File: src/rtl/platform_field.sv
// Platform (stair) manager for the vertical scroller: scrolls, bounces and respawns
// N_PLAT platforms and reports per-pixel hits plus spring geometry.

module platform_lane #(
  parameter int IDX      = 0,
  parameter int HALF_W   = 20,
  parameter int HALF_H   = 5,
  parameter int X_MIN    = 170,
  parameter int X_MAX    = 469,
  parameter int Y_MAX    = 479,
  parameter int Y0       = 30,
  parameter int SPACING  = 30,
  parameter int SPD_MAX  = 3,
  parameter int PARK     = 600,
  parameter int TOOL_OFS = 10,
  parameter int TOOL_SZ  = 7
) (
  input  logic       frame_clk,
  input  logic       Reset,
  input  logic [8:0] lfsr_i,
  input  logic [9:0] scroll_i,
  input  logic [9:0] draw_x_i,
  input  logic [9:0] draw_y_i,
  input  logic       move_en_i,
  input  logic       active_i,
  input  logic       spring_en_i,
  output logic [9:0] x_o,
  output logic [9:0] y_o,
  output logic       parked_o,
  output logic       respawn_o,
  output logic       hit_o,
  output logic [9:0] tool_x_o,
  output logic [9:0] tool_y_o,
  output logic [9:0] tool_s_o
);

  localparam int RANGE = X_MAX - X_MIN - 2*HALF_W + 1;
  localparam int SPD   = 1 + (IDX % SPD_MAX);

  localparam logic [9:0] X_RST  = 10'(X_MIN + HALF_W + (IDX*67) % RANGE);
  localparam logic [9:0] Y_RST  = 10'(Y0 + IDX*SPACING);
  localparam logic [9:0] X_LO   = 10'(X_MIN + HALF_W);
  localparam logic [9:0] X_HI   = 10'(X_MAX - HALF_W);
  localparam logic [9:0] PARK10 = 10'(PARK);
  localparam logic [9:0] SPD10  = 10'(SPD);
  localparam logic [8:0] MIX    = 9'(IDX * 32'h9E37);
  localparam logic [8:0] RNG9   = 9'(RANGE);

  localparam logic signed [10:0] SPD_S  = 11'(SPD);
  localparam logic signed [10:0] HW_S   = 11'(HALF_W);
  localparam logic signed [10:0] HH_S   = 11'(HALF_H);
  localparam logic signed [10:0] XMIN_S = 11'(X_MIN);
  localparam logic signed [10:0] XMAX_S = 11'(X_MAX);

  logic [9:0] x_q, x_d, y_q, y_d;
  logic       dir_q, dir_d;        // 1 = moving left
  logic       parked_q, parked_d;
  logic       respawn_q, respawn_d;

  logic [8:0] r_raw, r_fold;
  logic [9:0] rx;
  logic       wrap;
  logic signed [10:0] xs, ys, dx, dy, adx, ady;

  // Per-lane mix of the shared LFSR so same-frame respawns land apart.
  assign r_raw  = lfsr_i ^ MIX;
  assign r_fold = (r_raw >= RNG9) ? r_raw - RNG9 : r_raw;
  assign rx     = X_LO + {1'b0, r_fold};

  assign wrap = (y_q > 10'(Y_MAX));
  assign xs   = $signed({1'b0, x_q});
  assign ys   = $signed({1'b0, y_q});

  always_comb begin
    x_d       = x_q;
    y_d       = y_q;
    dir_d     = dir_q;
    parked_d  = parked_q;
    respawn_d = 1'b0;
    if ((wrap || parked_q) && active_i) begin
      x_d       = rx;
      y_d       = '0;
      parked_d  = 1'b0;
      respawn_d = 1'b1;
    end else if (wrap || parked_q) begin
      x_d      = PARK10;
      y_d      = PARK10;
      parked_d = 1'b1;
    end else begin
      y_d = y_q - scroll_i;
      if (move_en_i) begin
        // Edge clamps only apply in the direction of travel so a bounce can leave the wall.
        if (!dir_q && (xs + SPD_S + HW_S >= XMAX_S)) begin
          x_d   = X_HI;
          dir_d = 1'b1;
        end else if (dir_q && (xs - SPD_S - HW_S <= XMIN_S)) begin
          x_d   = X_LO;
          dir_d = 1'b0;
        end else begin
          x_d = dir_q ? x_q - SPD10 : x_q + SPD10;
        end
      end
    end
  end

  always_ff @(posedge frame_clk or posedge Reset) begin
    if (Reset) begin
      x_q       <= X_RST;
      y_q       <= Y_RST;
      dir_q     <= 1'b0;
      parked_q  <= 1'b0;
      respawn_q <= 1'b0;
    end else begin
      x_q       <= x_d;
      y_q       <= y_d;
      dir_q     <= dir_d;
      parked_q  <= parked_d;
      respawn_q <= respawn_d;
    end
  end

  always_comb begin
    dx    = $signed({1'b0, draw_x_i}) - xs;
    dy    = $signed({1'b0, draw_y_i}) - ys;
    adx   = dx[10] ? -dx : dx;
    ady   = dy[10] ? -dy : dy;
    hit_o = !parked_q && (adx <= HW_S) && (ady <= HH_S);
  end

  assign x_o       = x_q;
  assign y_o       = y_q;
  assign parked_o  = parked_q;
  assign respawn_o = respawn_q;
  assign tool_x_o  = x_q;
  assign tool_y_o  = y_q - 10'(TOOL_OFS);
  assign tool_s_o  = (spring_en_i && !parked_q) ? 10'(TOOL_SZ) : 10'd0;

endmodule

module platform_field #(
  parameter int          N_PLAT   = 14,
  parameter int          HALF_W   = 20,
  parameter int          HALF_H   = 5,
  parameter int          X_MIN    = 170,
  parameter int          X_MAX    = 469,
  parameter int          Y_MAX    = 479,
  parameter int          Y0       = 30,
  parameter int          SPACING  = 30,
  parameter int          SPD_MAX  = 3,
  parameter int          PARK     = 600,
  parameter int          TOOL_OFS = 10,
  parameter int          TOOL_SZ  = 7,
  parameter logic [15:0] SEED     = 16'hACE1
) (
  input  logic                   frame_clk,
  input  logic                   Reset,
  input  logic [9:0]             DrawX,
  input  logic [9:0]             DrawY,
  input  logic [9:0]             scroll,
  input  logic [N_PLAT-1:0]      move_en,
  input  logic [N_PLAT-1:0]      active,
  input  logic [N_PLAT-1:0]      spring_en,
  output logic [N_PLAT-1:0][9:0] plat_x,
  output logic [N_PLAT-1:0][9:0] plat_y,
  output logic [N_PLAT-1:0]      parked,
  output logic [N_PLAT-1:0]      respawn,
  output logic [N_PLAT-1:0]      hit,
  output logic                   any_hit,
  output logic [N_PLAT-1:0][9:0] tool_x,
  output logic [N_PLAT-1:0][9:0] tool_y,
  output logic [N_PLAT-1:0][9:0] tool_s
);

  localparam int RANGE = X_MAX - X_MIN - 2*HALF_W + 1;

  // The 9-bit random offset plus one fold only covers [0,RANGE) for this window.
  if (RANGE < 256 || RANGE > 511) begin : g_range_chk
    $error("platform_field: RANGE=%0d outside [256,511]", RANGE);
  end

  logic [15:0] lfsr_q, lfsr_d;

  assign lfsr_d = {lfsr_q[0] ^ lfsr_q[2] ^ lfsr_q[3] ^ lfsr_q[5], lfsr_q[15:1]};

  always_ff @(posedge frame_clk or posedge Reset) begin
    if (Reset) lfsr_q <= SEED;
    else       lfsr_q <= lfsr_d;
  end

  for (genvar i = 0; i < N_PLAT; i++) begin : g_lane
    platform_lane #(
      .IDX(i), .HALF_W(HALF_W), .HALF_H(HALF_H), .X_MIN(X_MIN), .X_MAX(X_MAX),
      .Y_MAX(Y_MAX), .Y0(Y0), .SPACING(SPACING), .SPD_MAX(SPD_MAX), .PARK(PARK),
      .TOOL_OFS(TOOL_OFS), .TOOL_SZ(TOOL_SZ)
    ) u_lane (
      .frame_clk  (frame_clk),
      .Reset      (Reset),
      .lfsr_i     (lfsr_q[8:0]),
      .scroll_i   (scroll),
      .draw_x_i   (DrawX),
      .draw_y_i   (DrawY),
      .move_en_i  (move_en[i]),
      .active_i   (active[i]),
      .spring_en_i(spring_en[i]),
      .x_o        (plat_x[i]),
      .y_o        (plat_y[i]),
      .parked_o   (parked[i]),
      .respawn_o  (respawn[i]),
      .hit_o      (hit[i]),
      .tool_x_o   (tool_x[i]),
      .tool_y_o   (tool_y[i]),
      .tool_s_o   (tool_s[i])
    );
  end

  assign any_hit = |hit;

endmodule

File: config.mk
export PLATFORM = asap7
export DESIGN_NAME = platform_field
export DESIGN_NICKNAME = d
export VERILOG_FILES = /design/src/rtl/platform_field.sv
export SDC_FILE = /design/constraint.sdc
export NUM_CORES = 2
export LEC_CHECK = 0
export BUFFER_PORTS_ARGS = -buffer_cell BUFx4_ASAP7_75t_R
export CAP_MARGIN = 20
export CORE_ASPECT_RATIO = 0.5
export CORE_MARGIN = 0.5
export CORE_UTILIZATION = 55
export CORNER = TC
export CTS_BUF_LIST = BUFx8_ASAP7_75t_R
export DETAILED_ROUTE_END_ITERATION = 6
export PLACE_DENSITY = 0.78
export SKIP_LAST_GASP = 1
export SYNTH_ARGS = -nofsm -noshare
export SYNTH_HDL_FRONTEND = slang
export SYNTH_SLANG_ARGS = --single-unit
export TNS_END_PERCENT = 20
File: constraint.sdc
# times in ps, capacitances in fF
create_clock -name frame_clk -period 2660 [get_ports frame_clk]
set_input_delay 266 -clock frame_clk [delete_from_list [all_inputs] [get_ports frame_clk]]
set_output_delay 266 -clock frame_clk [all_outputs]
set_load 0.5 [all_outputs]
# After elaboration in Yosys (flattened, before gate mapping)
# Cells that the tools add are included.
[classes] add_sub_neg=196 order_cmp=84 muxes=238 n_reduce_logical=183 n_bitwise=44
[op_table] operator="$mux 10" n=112
[op_table] operator="$mux 11" n=28
[op_table] operator="$neg 11->11" n=28
[op_table] operator="$sub 10x10->11" n=28
[op_table] operator="$add 11x6->11 const B" n=14
[op_table] operator="$ge 11x10->1 const B" n=14
[op_table] operator="$le 11x4->1 const B" n=14
[op_table] operator="$le 11x6->1 const B" n=14
[op_table] operator="$le 11x9->1 const B" n=14
[op_table] operator="$sub 11x6->11 const B" n=14
[op_table] operator="$add 8x9->10 const A" n=14
[op_table] operator="$gt 10x9->1 const B" n=14
[op_table] operator="$sub 10x10->10" n=14
[op_table] operator="$sub 10x4->10 const B" n=14
[op_table] operator="$ge 9x9->1 const B" n=14
[op_table] operator="$mux 9" n=14
[op_table] operator="$sub 9x9->9 const B" n=14
[op_table] operator="$add 10x2->11 const B" n=9
[op_table] operator="$sub 10x2->11 const B" n=9
[op_table] operator="$add 10x2->10 const B" n=9
[op_table] operator="$sub 10x2->10 const B" n=9
[op_table] operator="$logic_and 1x1->1" n=84
[op_table] operator="$mux 1" n=70
[op_table] operator="$reduce_and 4->1" n=14
[op_table] operator="other kinds (16)" n=163
[totals] reg_bits=338 wordCells=816

# Longest topological paths before layout
[logic_depth] word_depth=9 depth_mapped=21 ltp_nobuf=16

# Cells and area by module
# From an unflattened synthesis, not the netlist that was laid out.
[hier_totals] hier_cells=6116 hier_area_um2=749.106
[modules_own_cells] module="platform_lane at g_lane[11].u_lane" area_per_inst_um2=55.419 instances=1 cells_each=461
[modules_own_cells] module="platform_lane at g_lane[8].u_lane" area_per_inst_um2=55.229 instances=1 cells_each=452
[modules_own_cells] module="platform_lane at g_lane[0].u_lane" area_per_inst_um2=54.733 instances=1 cells_each=444
[modules_own_cells] module="platform_lane at g_lane[3].u_lane" area_per_inst_um2=54.194 instances=1 cells_each=456
[modules_own_cells] module="platform_lane at g_lane[2].u_lane" area_per_inst_um2=53.917 instances=1 cells_each=436
[modules_own_cells] module="platform_lane at g_lane[5].u_lane" area_per_inst_um2=53.377 instances=1 cells_each=446
[modules_own_cells] module="platform_lane at g_lane[4].u_lane" area_per_inst_um2=53.202 instances=1 cells_each=427
[modules_own_cells] module="platform_lane at g_lane[6].u_lane" area_per_inst_um2=52.896 instances=1 cells_each=446
[modules_own_cells] module="platform_lane at g_lane[12].u_lane" area_per_inst_um2=52.663 instances=1 cells_each=432
[modules_own_cells] module="platform_lane at g_lane[9].u_lane" area_per_inst_um2=52.298 instances=1 cells_each=427
[modules_own_cells] module="platform_lane at g_lane[7].u_lane" area_per_inst_um2=51.628 instances=1 cells_each=420
[modules_own_cells] module="platform_lane at g_lane[1].u_lane" area_per_inst_um2=51.540 instances=1 cells_each=418
[modules_own_cells] module="platform_lane at g_lane[13].u_lane" area_per_inst_um2=50.388 instances=1 cells_each=410
[modules_own_cells] module="platform_lane at g_lane[10].u_lane" area_per_inst_um2=49.791 instances=1 cells_each=399
[modules_own_cells] module="platform_field" area_per_inst_um2=7.829 instances=1 cells_each=42

# Least setup slack after synthesis
# No wires, ideal clock.
[synth_path] path_kind="input-to-output" startpoint="input DrawY[0]" endpoint="output any_hit" required_time_ps=2394.0 setup_slack_ps=1465.6 path_stages=19 arrival_time_ps=928.4 cell_sequence="BUFx2 -> BUFx2 -> BUFx2 -> BUFx2 -> BUFx2 -> BUFx2 -> NOR2x1 -> FAx1 -> MAJx2 -> OA211x2 -> AO21x1 -> MAJx2 -> FAx1 -> AO21x1 -> OA211x2 -> XNOR2x2 -> AND5x1 -> OR4x1 -> OR5x1"
[synth_via] elab_chain_len=6 word_cells_on_any_way=71 cone_classes="28 x add/sub; 14 x order compare; 14 x mux; 15 x reduce/logical"
[synth_lines] element="start, declared" line="158" rtl="input logic [9:0] DrawY,"
[synth_lines] element="$sub 10x10->11 (*)" line="124" rtl="dy = $signed({1'b0, draw_y_i}) - ys;"
[synth_lines] element="$neg 11->11" line="126" rtl="ady = dy[10] ? -dy : dy;"
[synth_lines] element="$mux 11 (*)" line="126"
[synth_lines] element="$le 11x4->1 (*)" line="127" rtl="hit_o = !parked_q && (adx <= HW_S) && (ady <= HH_S);"
[synth_lines] element="$logic_and 1x1->1 (*)" line="127"
[synth_lines] element="net g_lane[8].u_lane.hit_o" line="31" rtl="output logic hit_o,"
[synth_lines] element="$reduce_or 14->1 (*)" line="216" rtl="assign any_hit = |hit;"
[synth_lines] element="end, declared" line="168" rtl="output logic any_hit,"
# Mark *: on every way through the listed nets, which the timed path passes. The rest lies on a longest branch.

# Worst setup path in the final report
[layout_path] startpoint="input DrawY[1]" endpoint="output any_hit"
[layout_via] elab_chain_len=6 word_cells_on_any_way=71 cone_classes="28 x add/sub; 14 x order compare; 14 x mux; 15 x reduce/logical"
[layout_lines] element="$sub 10x10->11" line="124"
[layout_lines] element="$neg 11->11" line="126"
[layout_lines] element="$mux 11" line="126"
[layout_lines] element="$le 11x4->1" line="127"
[layout_lines] element="$logic_and 1x1->1" line="127"
[layout_lines] element="$reduce_or 14->1 (*)" line="216"
# Mark *: on every way between the ends. The rest lies on a longest branch, timed or not.

==> flow_metrics.py <==
metrics = {
    "logic_synthesis": {
        "synth_cells": 5975,
        "synth_async_sr_flop_share_pct": 100.0,
        "synthDistinctLibCells": 44,
        "synth_top_cell_area_share_pct": 17.73,
        "postSynthAreaPerCell_um2": 0.1209,
        "synth_commonest_cells": "768 x BUFx2, 681 x XNOR2x2, 595 x INVx1",
        "yosysTopAreaCell": "DFFASRHQNx1",
        "synth_area_leaders": "DFFASRHQNx1 18%, XNOR2x2 15%, BUFx2 7.7%, XOR2x2 5.6%, AO21x1 5.0%",
        "ys_warn_count": 1,
        "synth_ff_type": "DFFASRHQNx1",
        "seq_area_frac_synth_pct": 17.73,
        "yosysMostFrequentCell": "BUFx2",
        "synth.ff_latch_count": 338,
        "synth_area_um2": 722.5,
    },
    "clocking": {
        "cts-root-buf": "BUFx8",
        "cts_buffer_depth": 3,
        "cts_max_level": 2,
        "cts_inserted_buffers": 43,
        "hold_buffers": 0,
        "post_cts_resized": 0,
        "clock_sinks": 338,
        "clk_latency_ps": 95,
        "cts_tree": "done",
        "cts.clk_slew.worst_paths_ps": 16,
        "post-cts-setup-buffer-count": 0,
    },
    "placement": {
        "post_dp_cell_area_um2": 768.1,
        "io_buffers": 718,
        "gp_congestion": 0.6642,
        "dp_hpwl_um": 15910,
    },
    "worst_setup_path": {
        "slowest_delay_ps": 117,
        "required_ps": 2394,
        "slowest_stage": "INVx1",
        "endpoint_kind": "output pin",
        "cp_max_fo": 52,
        "reg2reg_to": "g_lane[12].u_lane.tool_x_o[7]$_DFFE_PP1P_",
        "r2r_setup_slack_ps": 2053,
        "cpLargestDelayFamily": "adder cells",
        "r2r_cells": 11,
        "worstSetupPathDepth": 15,
        "critPathKind": "primary input to output pin",
        "cp.buffers_inverters": 3,
        "worstPathCellList": "BUFx4 -> INVx1 -> FAx1 -> MAJx2 -> OA211x2 -> AO21x1 -> MAJx2 -> FAx1 -> AO21x1 -> OA211x2 -> XNOR2x2 -> AND5x1 -> OR4x1 -> OR5x1 -> BUFx4",
        "critPathArrivalTime_ps": 990,
        "cp-start-kind": "primary input",
        "rr_startpoint": "lfsr_q[5]$_DFF_PP1_",
    },
    "global_route": {
        "grt_max_degree": 99,
        "grt-ovfl-total": 0,
        "grt_pass1_vias": 50920,
        "grt_usage_pct": 17.05,
        "grt_pass1_wl_um": 29520,
    },
    "route": {
        "num_vias": 58450,
        "routedWlPerCell_um": 3.067,
        "drt_wl_total_um": 20640,
        "ant_nets": 0,
        "dr.pass1.iters": 6,
        "drcViolationCount": 0,
        "viasPerCell": 8.688,
        "drtIter0Drc": 1616,
    },
    "sta": {
        "setup_viol": 0,
        "slew_headroom_pct": 1.884,
        "period_minus_slack_ps": 1256,
        "hold_slack_ps": 45.68,
        "finalHoldViolations": 0,
        "max_freq_ghz": 0.7964,
        "fin_tns_setup_ps": 0,
        "fin_crit_sh_pct": 47.21,
        "fin_skew_ps": 7.777,
        "finalMaxSlewViolations": 0,
        "worst_slew_pin_slew_ps": 314.0,
        "rsz0062_at_grt": "false",
    },
    "power_and_ir_drop": {
        "power.density_nw_per_um2": 3085,
        "leakage_nw": 600.8,
        "ir_drop_mv": 0.9344,
    },
    "die": {
        "die_x_um": 52.26,
        "start_util_pct": 55.61,
        "die_y_um": 26.63,
        "coreArea_um2": 1299,
        "dieArea_um2": 1391,
        "rows": 94,
        "ios": 817,
    },
    "cells_and_area": {
        "drive_above_1_share_pct": 46.31,
        "multi_input_area_um2": 511.7,
        "regArea_um2": 128.1,
        "syn2layout_area_growth_pct": 7.741,
        "design_area_um2": 778.4,
        "fillers": 6671,
        "antenna_cells": 0,
        "nets": 6592,
    },
    "min_path": {
        "hold-path-cell-count": 1,
        "hold_path_class": "flip-flop to flip-flop",
        "hold_end": "lfsr_q[8]$_DFF_PP0_",
        "min_from": "lfsr_q[9]$_DFF_PP0_",
    },
    "job": {
        "cap_viol_max_count": 0,
    },
    "outcome": {
        "status": "finished clean",
    },
}
==> cell families (layout without fill, tap and decap cells) <==
| logic type | count (synthesis) | after routing | synth area share, % |
|---|---|---|---|
| simple gates | 1640 | 1640 | 21.12 |
| xor+xnor | 935 | 935 | 20.76 |
| other cells | 2 | 436 | 0.01211 |
| buf+inv | 1368 | 1403 | 11.44 |
| flops | 338 | 338 | 17.73 |
| fa+ha+maj | 361 | 361 | 7.596 |
| compound gates | 1331 | 1331 | 21.35 |
==> placed cells by master, fill, tap and decap left out, types with 15 or more instances in the layout <==
| cell type | synthesis | final |
|---|---|---|
| OA22x2 | 28 | 28 |
| FAx1 | 103 | 103 |
| OR3x1 | 167 | 167 |
| AO221x1 | 87 | 87 |
| INVx1 | 595 | 609 |
| AOI21x1 | 118 | 118 |
| OA211x2 | 146 | 146 |
| OR2x2 | 205 | 205 |
| AO21x1 | 410 | 410 |
| DFFASRHQNx1 | 338 | 338 |
| OA21x2 | 235 | 235 |
| OR4x1 | 118 | 118 |
| MAJx2 | 258 | 258 |
| AO32x1 | 35 | 35 |
| OA31x2 | 15 | 15 |
| NOR3x1 | 24 | 24 |
| AND3x1 | 193 | 193 |
| NAND2x1 | 244 | 244 |
| AOI211x1 | 33 | 33 |
| NAND3x1 | 29 | 29 |
| OR5x1 | 32 | 32 |
| XOR2x2 | 254 | 254 |
| AND2x2 | 314 | 314 |
| AND4x1 | 106 | 106 |
| TIEHIx1 | 1 | 338 |
| AND5x1 | 36 | 36 |
| NOR2x1 | 172 | 172 |
| BUFx4 | 0 | 718 |
| OAI22x1 | 28 | 28 |
| OAI21x1 | 72 | 72 |
| XNOR2x2 | 681 | 681 |
| AO22x1 | 47 | 47 |
| TIELOx1 | 1 | 98 |
| BUFx8 | 0 | 53 |
==> flip-flops by register name (all words and copies together), names as in the netlist <==
signal and count:
g_lane.u_lane.dir_q 14, g_lane.u_lane.parked_o 14, g_lane.u_lane.respawn_o 14, g_lane.u_lane.y_o 140
lfsr_q 16, g_lane.u_lane.tool_x_o 140
==> cell type report <==
cell class              instances  area share, %
tie cells                     436          2.450
inverters                     595          3.349
multi-input cells            4267          65.73
well taps                     284          1.064
clock inverters                21         0.1330
repair buffers                734          9.624
flip-flops and latches        338          16.46
clock buffers                  53          1.191
==> metrics by stage <==
step	utilization, %	total power, mW	cells	setup WS (ps)
floorplan	-	1.887	6409	900.2
global placement	59.12	2.220	6654	1422
detailed placement	59.12	2.249	6654	1412
CTS	59.91	2.381	6728	1411
global route	59.91	2.473	6728	1382
finish	59.91	2.402	6728	1404
==> worst max-delay path by stage <==
stage	from	endpoint
2_1_floorplan	Reset	g_lane[0].u_lane.tool_x_o[1]$_DFFE_PP1P_
3_3_place_gp	DrawY[1]	any_hit
3_5_place_dp	DrawY[1]	any_hit
5_1_grt	DrawY[1]	any_hit
6_report	DrawY[1]	any_hit
4_1_cts	DrawY[1]	any_hit
==> where the power goes <==
part | switching (mW) | total [mW] | internal (mW)
sequential | 0.214 | 0.443 | 0.228
combinational | 0.753 | 1.83 | 1.08
clock | 0.0611 | 0.130 | 0.0687
total | 1.03 | 2.40 | 1.37
==> layer usage <==
| layer | wire (um) | vias to the layer above | GRT usage (%) |
|---|---|---|---|
| M4 | 4054 | 1009 | 9.968 |
| M3 | 9443 | 5605 | 33.06 |
| M6 | 8 | 0 | 0 |
| M7 | 0 | - | 0 |
| M5 | 935 | 8 | 4.242 |
| M2 | 6196 | 31670 | 36.53 |
| M1 | - | 20160 | - |
Note: power is estimated with default switching activity, not from simulation.
